**config.mk**
```make
export PLATFORM = ihp-sg13g2
export DESIGN_NAME = an_ordset_gen
export DESIGN_NICKNAME = d
export VERILOG_FILES = /design/src/rtl/an_ordset_gen.sv
export SDC_FILE = /design/constraint.sdc
export NUM_CORES = 1
export LEC_CHECK = 0
export BUFFER_PORTS_ARGS = -buffer_cell sg13g2_buf_4
export CORE_MARGIN = 20
export CORE_UTILIZATION = 55
export CTS_BUF_LIST = sg13g2_buf_4 sg13g2_buf_8 sg13g2_buf_16
export DETAILED_ROUTE_END_ITERATION = 8
export GPL_ROUTABILITY_DRIVEN = 0
export PLACE_DENSITY = 0.81
export SYNTH_ARGS = -nofsm -noshare
export SYNTH_HDL_FRONTEND = slang
export SYNTH_SLANG_ARGS = --single-unit
```
**constraint.sdc**
```tcl
create_clock -name i_clock -period 1.5 [get_ports i_clock]
set_input_delay 0.15 -clock i_clock [delete_from_list [all_inputs] [get_ports i_clock]]
set_output_delay 0.15 -clock i_clock [all_outputs]
set_load 0.01 [all_outputs]
```
**src/rtl/an_ordset_gen.sv**
```systemverilog
// Clause-37 auto-negotiation transmit ordered-set generator (byte-wide, pre-8b10b).
// Emits break-link, ability, acknowledge and idle sets, then pulses done and holds /I2/.
module an_ordset_gen #(
   parameter int unsigned SGMII_MODE   = 1,
   parameter int unsigned BREAK_SETS   = 4,
   parameter int unsigned ABILITY_SETS = 8,
   parameter int unsigned ACK_SETS     = 8,
   parameter int unsigned LINK_TIMER   = 64
) (
   input  logic        i_clock,
   input  logic        i_reset_n,
   input  logic        i_start,
   input  logic [15:0] i_an_config,
   output logic [7:0]  o_tx_data,
   output logic        o_tx_is_k,
   output logic        o_busy,
   output logic        o_done,
   output logic [2:0]  o_an_state
);

   localparam int unsigned MAX_BA = (BREAK_SETS > ABILITY_SETS) ? BREAK_SETS : ABILITY_SETS;
   localparam int unsigned MAX_KL = (ACK_SETS > LINK_TIMER) ? ACK_SETS : LINK_TIMER;
   localparam int unsigned MAX_P  = (MAX_BA > MAX_KL) ? MAX_BA : MAX_KL;
   localparam int unsigned CNT_W  = $clog2(MAX_P + 1);

   localparam logic [7:0] K28_5 = 8'hBC;
   localparam logic [7:0] D21_5 = 8'hB5;
   localparam logic [7:0] D2_2  = 8'h42;
   localparam logic [7:0] D16_2 = 8'h50;

   typedef enum logic [2:0] {
      S_IDLE     = 3'd0,
      S_BREAK    = 3'd1,
      S_ABILITY  = 3'd2,
      S_ACK      = 3'd3,
      S_IDLE_DET = 3'd4,
      S_LINK_OK  = 3'd5
   } state_t;

   // Registers describe the byte currently on the output pins.
   state_t           r_state;
   logic [1:0]       r_idx;
   logic [CNT_W-1:0] r_cnt;
   logic             r_c2;
   logic             r_pend;
   logic [15:0]      r_cfg;
   logic [7:0]       r_tx_data;
   logic             r_tx_is_k;
   logic             r_busy;
   logic             r_done;

   state_t           w_state;
   logic [1:0]       w_idx;
   logic [CNT_W-1:0] w_cnt;
   logic [CNT_W-1:0] w_cnt_inc;
   logic             w_c2;
   logic             w_pend;
   logic [15:0]      w_cfg;
   logic [7:0]       w_tx_data;
   logic             w_tx_is_k;
   logic             w_busy;
   logic             w_done;
   logic             w_last;
   logic             w_restart;
   logic             w_enter;

   function automatic logic is_cfg(input state_t s);
      return (s == S_BREAK) || (s == S_ABILITY) || (s == S_ACK);
   endfunction

   // States with a zero set count are passed straight through.
   function automatic state_t skip_empty(input state_t s);
      state_t v;
      v = s;
      if (v == S_BREAK && BREAK_SETS == 0) v = S_ABILITY;
      if (v == S_ABILITY && ABILITY_SETS == 0) v = S_ACK;
      if (v == S_ACK && ACK_SETS == 0) v = S_IDLE_DET;
      return v;
   endfunction

   always_ff @(posedge i_clock or negedge i_reset_n) begin
      if (!i_reset_n) begin
         r_state   <= S_IDLE;
         r_idx     <= 2'd0;
         r_cnt     <= '0;
         r_c2      <= 1'b0;
         r_pend    <= 1'b0;
         r_cfg     <= 16'h0000;
         r_tx_data <= K28_5;
         r_tx_is_k <= 1'b1;
         r_busy    <= 1'b0;
         r_done    <= 1'b0;
      end else begin
         r_state   <= w_state;
         r_idx     <= w_idx;
         r_cnt     <= w_cnt;
         r_c2      <= w_c2;
         r_pend    <= w_pend;
         r_cfg     <= w_cfg;
         r_tx_data <= w_tx_data;
         r_tx_is_k <= w_tx_is_k;
         r_busy    <= w_busy;
         r_done    <= w_done;
      end
   end

   // Next position in the stream; state may only move on the last byte of a set.
   always_comb begin
      w_state   = r_state;
      w_idx     = r_idx + 2'd1;
      w_cnt     = r_cnt;
      w_cnt_inc = r_cnt + CNT_W'(1);
      w_c2      = r_c2;
      w_done    = 1'b0;
      w_enter   = 1'b0;
      w_restart = i_start | r_pend;
      w_pend    = w_restart;
      w_last    = is_cfg(r_state) ? (r_idx == 2'd3) : (r_idx == 2'd1);

      if (r_state == S_IDLE_DET) w_cnt = w_cnt_inc;

      if (w_last) begin
         w_idx  = 2'd0;
         w_c2   = ~r_c2;
         w_pend = 1'b0;
         if (w_restart) begin
            w_state = skip_empty(S_BREAK);
            w_enter = 1'b1;
         end else begin
            case (r_state)
               S_BREAK: begin
                  if (w_cnt_inc == CNT_W'(BREAK_SETS)) begin
                     w_state = skip_empty(S_ABILITY);
                     w_enter = 1'b1;
                  end else begin
                     w_cnt = w_cnt_inc;
                  end
               end
               S_ABILITY: begin
                  if (w_cnt_inc == CNT_W'(ABILITY_SETS)) begin
                     w_state = skip_empty(S_ACK);
                     w_enter = 1'b1;
                  end else begin
                     w_cnt = w_cnt_inc;
                  end
               end
               S_ACK: begin
                  if (w_cnt_inc == CNT_W'(ACK_SETS)) begin
                     w_state = S_IDLE_DET;
                     w_enter = 1'b1;
                  end else begin
                     w_cnt = w_cnt_inc;
                  end
               end
               S_IDLE_DET: begin
                  if (w_cnt_inc == CNT_W'(LINK_TIMER)) begin
                     w_state = S_LINK_OK;
                     w_enter = 1'b1;
                     w_done  = 1'b1;
                  end
               end
               default: ;
            endcase
         end
         if (w_enter) begin
            w_cnt = '0;
            w_c2  = 1'b0;
         end
      end
   end

   // Byte selection for the next position; cfg is captured only at byte 0 of a config set.
   always_comb begin
      w_cfg     = r_cfg;
      w_tx_data = K28_5;
      w_tx_is_k = 1'b0;
      w_busy    = (w_state == S_BREAK) || (w_state == S_ABILITY) ||
                  (w_state == S_ACK)   || (w_state == S_IDLE_DET);

      if (w_idx == 2'd0 && is_cfg(w_state)) begin
         if (w_state == S_BREAK) begin
            w_cfg = 16'h0000;
         end else begin
            w_cfg = i_an_config;
            if (SGMII_MODE != 0) w_cfg[0] = 1'b1;
            w_cfg[14] = (w_state == S_ACK);
         end
      end

      case (w_idx)
         2'd0: begin
            w_tx_data = K28_5;
            w_tx_is_k = 1'b1;
         end
         2'd1:    w_tx_data = is_cfg(w_state) ? (w_c2 ? D2_2 : D21_5) : D16_2;
         2'd2:    w_tx_data = w_cfg[7:0];
         default: w_tx_data = w_cfg[15:8];
      endcase
   end

   assign o_tx_data  = r_tx_data;
   assign o_tx_is_k  = r_tx_is_k;
   assign o_busy     = r_busy;
   assign o_done     = r_done;
   assign o_an_state = r_state;

endmodule

```
==> results of run 1 <==
## cell families (layout without fill, tap and decap cells)
family / after synthesis / count (layout) / share of synthesized area
AND/OR/NAND/NOR: 112 / 112 / 0.243
flip-flops: 41 / 41 / 0.493
buffers and inverters: 41 / 119 / 0.0664
XOR/XNOR: 5 / 5 / 0.0178
AO/OA/AOI/OAI: 72 / 72 / 0.179
## cell type report
class,count,share of cell area
multi-input combinational,189,0.371
timing repair buffer,72,0.153
inverter,31,0.0342
clock inverter,7,0.00773
sequential,41,0.408
clock buffer,9,0.0265
## what timing repair did
action                     4_1_cts  5_1_grt
setup endpoints to repair        0       22
gates resized for setup          0       10
setup buffers                    0        8
## worst paths after layout
| check | from | to | slack (ps) | cells past startpoint |
|---|---|---|---|---|
| max | r_cnt[4]$_DFF_PN0_ | o_tx_data[7]$_DFF_PN1_ | 60 | 7 |
| min | i_an_config[15] | r_cfg[15]$_DFF_PN0_ | 90 | 3 |
| max reg2reg | r_cnt[4]$_DFF_PN0_ | o_tx_data[7]$_DFF_PN1_ | 60 | 7 |
| min reg2reg | r_cfg[11]$_DFF_PN0_ | o_tx_data[3]$_DFF_PN1_ | 270 | 1 |
| max in group asynchronous | i_reset_n | r_cfg[5]$_DFF_PN0_ | 1070 | 2 |
| min in group asynchronous | i_reset_n | o_tx_data[3]$_DFF_PN1_ | 130 | 1 |
## metrics by stage
| step | power (mW) | instances | hold slack (ps) | instance area [um2] | utilization |
|---|---|---|---|---|---|
| after floorplan | 1.50 | 271 | 246 | 4070 | - |
| after global placement | 1.55 | 325 | 263 | 4660 | 0.655 |
| after detailed placement | 1.55 | 325 | 263 | 4660 | 0.655 |
| after CTS | 2.03 | 341 | 81.7 | 4820 | 0.679 |
| after global routing | 2.07 | 349 | 76.7 | 4930 | 0.694 |
| final | 2.01 | 349 | 90.0 | 4930 | 0.694 |
## sequential cells by signal, summed over array words and instances (netlist names)
| signal | count |
|---|---|
| r_cfg | 16 |
| o_done | 1 |
| o_busy | 1 |
| r_pend | 1 |
| r_cnt | 7 |
| o_an_state | 3 |
| o_tx_data | 8 |
| o_tx_is_k | 1 |
| r_c2 | 1 |
| r_idx | 2 |
## synthesized netlist by cell type
cell,count
and3_2,1
buf_8,1
xor2_1,2
a21oi_2,1
a21oi_1,14
dfrbpq_1,41
nand2b_1,6
nor4_2,2
a221oi_1,5
buf_4,1
and3_1,3
nor3_1,8
nor2_1,25
or4_1,1
nand2_1,31
a21o_1,9
or2_1,4
nor3_2,1
o21ai_1,36
nor4_1,7
buf_2,3
a22oi_1,7
nand4_1,6
nor2b_1,3
buf_1,5
nand3_1,10
xnor2_1,3
and2_1,4
inv_1,31
## where the power goes
group | switching (mW) | internal [mW]
clock network | 0.243 | 0.234
logic | 0.0351 | 0.0344
registers | 0.00219 | 1.47
total | 0.280 | 1.73
## metal layers
metal   GRT usage  vias up  routed length [um]
Metal1          -     1115                   -
Metal2      0.167      954                3870
Metal3      0.109       66                3490
Metal4          0        0                 336
Metal5          0        -                   0
## critical path: cells and delay by family, from the launching register on
kind | cells | cell delay (ps)
AND/OR/NAND/NOR | 2 | 470
AO/OA/AOI/OAI | 4 | 530
buffers and inverters | 1 | 90
flip-flops | 1 | 220
==> impl_metrics.toml, run 1 <==
[status]
status = "completed"

[yosys]
ys_seq_area_frac = 0.493
synth_area_leaders = "dfrbpq_1 (49%), o21ai_1 (8.0%), nand2_1 (5.5%)"
synth_area_leader_cell = "dfrbpq_1"
ys_types = 29
synth.avg_cell_area_um2 = 15.0
syn-num-nets = 290
syn_inst = 271
yosysWarnings = 1
yosysTopAreaCellShare = 0.493
synth_area_um2 = 4070
ys_seq_elements = 41

[power]
p_leak_nw = 161
p_per_area_nw_per_um2 = 409
irDropWorstVdd_mv = 6.17

[cells_and_area]
final_nets = 363
fillCellCount = 354
area_delta_synth_final_pct = 21.0
num_antenna_cells = 0
seq_area_um2 = 2010
final_cell_mix = "buf_4 (40), dfrbpq_1 (40), inv_1 (38), buf_1 (38), o21ai_1 (36)"
multi_input_area_um2 = 1830
drive_gt1_frac = 0.155

[critical_path]
arrival_ps = 1530
end_kind = "flip-flop"
crit_path_start_kind = "flip-flop"
cpMostUsedCell = "a21oi_1"
cpPeakStageDelay_ps = 270
worst-path-max-fanout = 5
worstPathRequired_ps = 1590
crit_type = "reg -> reg"
path_cells = "or4_1, nor4_1, a21oi_1, a21o_2, buf_1, a21oi_1, a21oi_1"
crit_slowest_cell = "or4_1"

[sta]
fin_setup_tns_ps = 0
clock_skew_ps = 6.73
setup_viol = 0
layout_setup_ws_ps = 58.7
fmax_mhz = 694
max-slew-margin-rel = 0.874
hold_viol = 0
drv_fanout = 0
min_period_ps = 1440
slew_viol_final = 0
finalCritPeriodShare = 0.961
worstMarginPinSlew_ps = 315

[route]
vias = 2135
first_pass_iters = 4
drtAntennaViolNets = 0
drt_iter0_markers = 117
vias_per_cell = 6.12
wl_um = 7700
drc = 0
wl_per_cell_um = 22.1

[clock_tree]
root_buffer = "buf_4"
cts_tree = "built"
clk_latency_ps = 220
htree_levels = 3
cts_sinks = 41
path_clk_slew_ps = 40
cts.path.max_buffers = 2
cts_made_buffers = 9
holdBufCountCts = 0

[floorplan]
core_area_um2 = 7110
die_x_um = 126
die_area_um2 = 15900
initial_core_util = 0.573
design.portCount = 33
fp-row-count = 22
tapCellCount = 0
die_h_um = 126

[global_route]
grt_use_total = 0.0674
grt_pass1_wl_um = 12300
grt_pass1_vias = 2119
grt_max_degree = 9
antenna_found_initial = 0
gr-total-overflow = 0

[place]
dp_slack_ps = 39.2
dp_hpwl_um = 6050
numPortBuffers = 30

[hold_path]
hold_class = "in -> reg"

[flow_run]
drv_cap = 0
Note: power is estimated with default switching activity, not from simulation.
==> run 2, diff against run 1 <==
- MAX_ROUTING_LAYER: unset -> Metal4
==> run 2 against run 1 <==
Utilization unchanged. Cell count unchanged. Non-clock buffer count unchanged. Sequential power about the same. Largest power group unchanged. Highest routed layer unchanged.
==> impl_metrics.toml, run 2 (synthesis gave the netlist of run 1 again) <==
[power]
p_per_area_nw_per_um2 = 409
power_mw = 2.01
irDropWorstVdd_mv = 6.17
p_leak_nw = 161

[cells_and_area]
fin_area_um2 = 4930
fin_cells = 349
utilization = 0.694
drive_gt1_frac = 0.155
num_antenna_cells = 0
final_cell_mix = "buf_4 (40), dfrbpq_1 (40), inv_1 (38), buf_1 (38), o21ai_1 (36)"
final_nets = 363
largest_register = "r_cfg"
largest_register_ffs = 16
area_delta_synth_final_pct = 21.0

[sta]
setup_viol = 0
fin_setup_tns_ps = 0
slew_viol_final = 0
clock_skew_ps = 5.96
layout_setup_ws_ps = 38.8
fin_hold_ws_ps = 89.9
min_period_ps = 1460
fmax_mhz = 684
worstMarginPinSlew_ps = 316
hold_viol = 0
drv_fanout = 0
finalCritPeriodShare = 0.974
max-slew-margin-rel = 0.874

[critical_path]
crit_type = "reg -> reg"
arrival_ps = 1550
end_kind = "flip-flop"
crit_path_start_kind = "flip-flop"
worst-path-max-fanout = 5
worstPathRequired_ps = 1590

[clock_tree]
holdBufCountCts = 0
htree_levels = 3
cts_sinks = 41
cts.path.max_buffers = 2
cts_tree = "built"
path_clk_slew_ps = 40
root_buffer = "buf_4"
clk_latency_ps = 220
cts_made_buffers = 9

[floorplan]
tapCellCount = 0
design.portCount = 33
die_h_um = 126
die_x_um = 126
fp-row-count = 22
core_area_um2 = 7110
die_area_um2 = 15900
initial_core_util = 0.573

[place]
dp_cells = 325
numPortBuffers = 30
place_area_um2 = 4660
dp_hpwl_um = 6050
dp_slack_ps = 39.2

[hold_path]
hold_class = "in -> reg"

[route]
vias = 2142
first_pass_iters = 4
drt_iter0_markers = 115
wl_um = 7700
drtAntennaViolNets = 0
wl_per_cell_um = 22.1
drc = 0
vias_per_cell = 6.14

[flow_run]
drv_cap = 0

[global_route]
grt_use_total = 0.0938
antenna_found_initial = 0
gr-total-overflow = 0
grt_pass1_wl_um = 12300
grt_max_degree = 9
grt_pass1_vias = 2137

[status]
status = "completed"
-- run 2: cell counts in the layout (fill, tap and decap cells not counted) --
No cell type changed its count.
-- run 2: area by class of cell --
cell class / instances / area (um2)
fill: 354 / 2180
sequential: 41 / 2010
multi-input combinational: 189 / 1830
timing repair buffer: 72 / 753
inverter: 31 / 169
clock buffer: 9 / 131
clock inverter: 7 / 38.1
-- run 2: timing repair --
action                     CTS  global route
setup endpoints to repair    0            22
gates resized for setup      0            10
setup buffers                0             8
-- run 2: worst max-delay path, cell delays in order, from the launching register on --
cell and delay [ps]:
dfrbpq_1 220, or4_1 280, nor4_1 210, a21oi_1 120, a21o_2 200, buf_1 90
a21oi_1 130, a21oi_1 100
-- run 2: path summary, 6_finish.rpt --
path | from | depth (start not counted) | to | slack (ps)
worst max register to register | r_cnt[4]$_DFF_PN0_ | 7 | o_tx_data[7]$_DFF_PN1_ | 40
worst min-delay path | i_an_config[15] | 3 | r_cfg[15]$_DFF_PN0_ | 90
worst max-delay path | r_cnt[4]$_DFF_PN0_ | 7 | o_tx_data[7]$_DFF_PN1_ | 40
min in group asynchronous | i_reset_n | 1 | o_tx_data[3]$_DFF_PN1_ | 130
max in group asynchronous | i_reset_n | 2 | r_cfg[5]$_DFF_PN0_ | 1070
worst min register to register | r_cfg[11]$_DFF_PN0_ | 1 | o_tx_data[3]$_DFF_PN1_ | 270
-- run 2: layer usage --
metal   up-vias  global-route usage  wire length, um
Metal3       81               0.109             3480
Metal4        0                   0              313
Metal2      948               0.167             3900
Metal5        -                   -                0
Metal1     1113                   -                -
-- run 2: report_power, final --
group | total [mW] | switching [mW] | internal, mW
combinational | 0.0693 | 0.0349 | 0.0344
sequential | 1.47 | 0.00218 | 1.47
clock | 0.476 | 0.242 | 0.234
==> run 3, diff against run 2 <==
- REMOVE_ABC_BUFFERS: unset -> 1
==> run 3 against run 2 <==
Via count grew 1.9%. Clock power grew 2%. Flip-flop and latch count is the same. Hold slack lost 3.3 ps. Utilization grew 0.43 points. Clock skew grew 1.9 ps. Sequential power is essentially flat. Critical path type unchanged. First-iteration DRC count grew 73%. Non-clock buffer count grew 2. Total power grew 0.54%. Critical path depth is the same.
==> impl_metrics.toml, run 3 (synthesis gave the netlist of run 1 again) <==
[cells_and_area]
num_antenna_cells = 0
final_cell_mix = "buf_4 (41), dfrbpq_1 (41), inv_1 (38)"
largest_register = "r_cfg"
utilization = 0.698
area_delta_synth_final_pct = 21.7
drive_gt1_frac = 0.168
fin_area_um2 = 4960
final_nets = 365
largest_register_ffs = 16

[critical_path]
crit_type = "reg -> reg"
critical_path_buf_inv_count = 1
crit_path_start_kind = "flip-flop"
path_cells = "or4_1, o21ai_1, nand2_1, nor3_2, a21oi_2, buf_4, o21ai_1"
end_kind = "flip-flop"
worstPathRequired_ps = 1590
reg2reg_to = "r_cfg[6]$_DFF_PN0_"
worst-path-max-fanout = 8
cpMostUsedCell = "o21ai_1"
rrSetupSlack_ps = 60
arrival_ps = 1530
crit_slowest_cell = "or4_1"
cpLargestDelayFamily = "simple AND/OR/NAND/NOR gates"
r2r-start = "r_cnt[4]$_DFF_PN0_"
cpPeakStageDelay_ps = 300
reg2reg_depth = 7

[route]
drtAntennaViolNets = 0
wl_um = 8120
drc = 0
dr_wl_metal3_um = 3600
top_layer = "Metal4"
vias_per_cell = 6.22
wl_metal2_um = 4140
wl_per_cell_um = 23.1
drt_iter0_markers = 199
vias = 2183
metal4WireLength_um = 374
first_pass_iters = 4

[clock_tree]
htree_levels = 3
cts_tree = "built"
cts.path.max_buffers = 2
holdBufCountCts = 0
cts_sinks = 41
clk_latency_ps = 220
cts_made_buffers = 9
root_buffer = "buf_4"
path_clk_slew_ps = 50

[global_route]
grt_max_degree = 9
grt_pass1_wl_um = 13100
grt_pass1_vias = 2162
gr-total-overflow = 0
grt_use_total = 0.100
antenna_found_initial = 0

[sta]
clock_skew_ps = 7.87
layout_setup_ws_ps = 56.7
min_period_ps = 1440
worstMarginPinSlew_ps = 250
fmax_mhz = 693
hold_viol = 0
max-slew-margin-rel = 0.900
finalCritPeriodShare = 0.962
fin_hold_ws_ps = 86.6
drv_fanout = 0
slew_viol_final = 0
setup_viol = 0

[place]
numPortBuffers = 30
dp_slack_ps = 24.0
place_area_um2 = 4700
dp_hpwl_um = 6280

[floorplan]
tapCellCount = 0
fp-row-count = 22
initial_core_util = 0.573
design.portCount = 33
die_x_um = 126
core_area_um2 = 7110
die_h_um = 126
die_area_um2 = 15900

[power]
irDropWorstVdd_mv = 3.32
p_leak_nw = 158
p_per_area_nw_per_um2 = 408
power_mw = 2.02

[hold_path]
hold_path_depth = 3
hp-start = "i_an_config[1]"
hold_class = "in -> reg"
holdPathEnd = "r_cfg[1]$_DFF_PN0_"

[flow_run]
drv_cap = 0

[status]
status = "completed"
-- run 3: metal layers --
layer	track usage	up-vias
Metal5	-	-
Metal1	-	1125
Metal2	0.182	986
Metal4	0.00180	0
Metal3	0.113	72
-- run 3: cell type report --
| class | instances | area, um2 |
|---|---|---|
| inverter | 31 | 169 |
| multi-input combinational | 189 | 1830 |
| fill | 364 | 2150 |
| timing repair buffer | 74 | 782 |
| sequential | 41 | 2010 |
| clock inverter | 7 | 38.1 |
| clock buffer | 9 | 131 |
-- run 3: through the flow --
stage	std cells	TNS [ps]
after detailed placement	329	0
after CTS	345	0
after global routing	351	-87.6
after global placement	329	0
final	351	0
after floorplan	261	0
-- run 3: what timing repair did --
item	4_1_cts	5_1_grt
pin swaps	1	5
setup buffers	0	6
cloned	0	0
endpoints found under the setup margin	2	22
gates resized for setup	0	8
-- run 3: how the worst max path moves through the flow --
stage                             from                  end  slack, ps  cells past startpoint
2_1_floorplan  o_an_state[1]$_DFF_PN0_  r_cfg[10]$_DFF_PN0_         30                      6
3_3_place_gp        r_cnt[4]$_DFF_PN0_  r_cfg[12]$_DFF_PN0_         50                      7
3_5_place_dp        r_cnt[4]$_DFF_PN0_  r_cfg[12]$_DFF_PN0_         20                      7
4_1_cts             r_cnt[4]$_DFF_PN0_   r_cfg[6]$_DFF_PN0_         30                      7
5_1_grt             r_cnt[4]$_DFF_PN0_   r_cfg[6]$_DFF_PN0_        -20                      8
6_report            r_cnt[4]$_DFF_PN0_   r_cfg[6]$_DFF_PN0_         60                      7
-- run 3: tightest hold or removal path, delay by kind of cell --
kind / cells / cell delay, ps
compound gates: 1 / 40
buf+inv: 1 / 60
simple gates: 1 / 30
-- run 3: power breakdown --
group / switching [mW] / internal [mW]
clock network: 0.250 / 0.234
logic: 0.0366 / 0.0359
registers: 0.00225 / 1.46
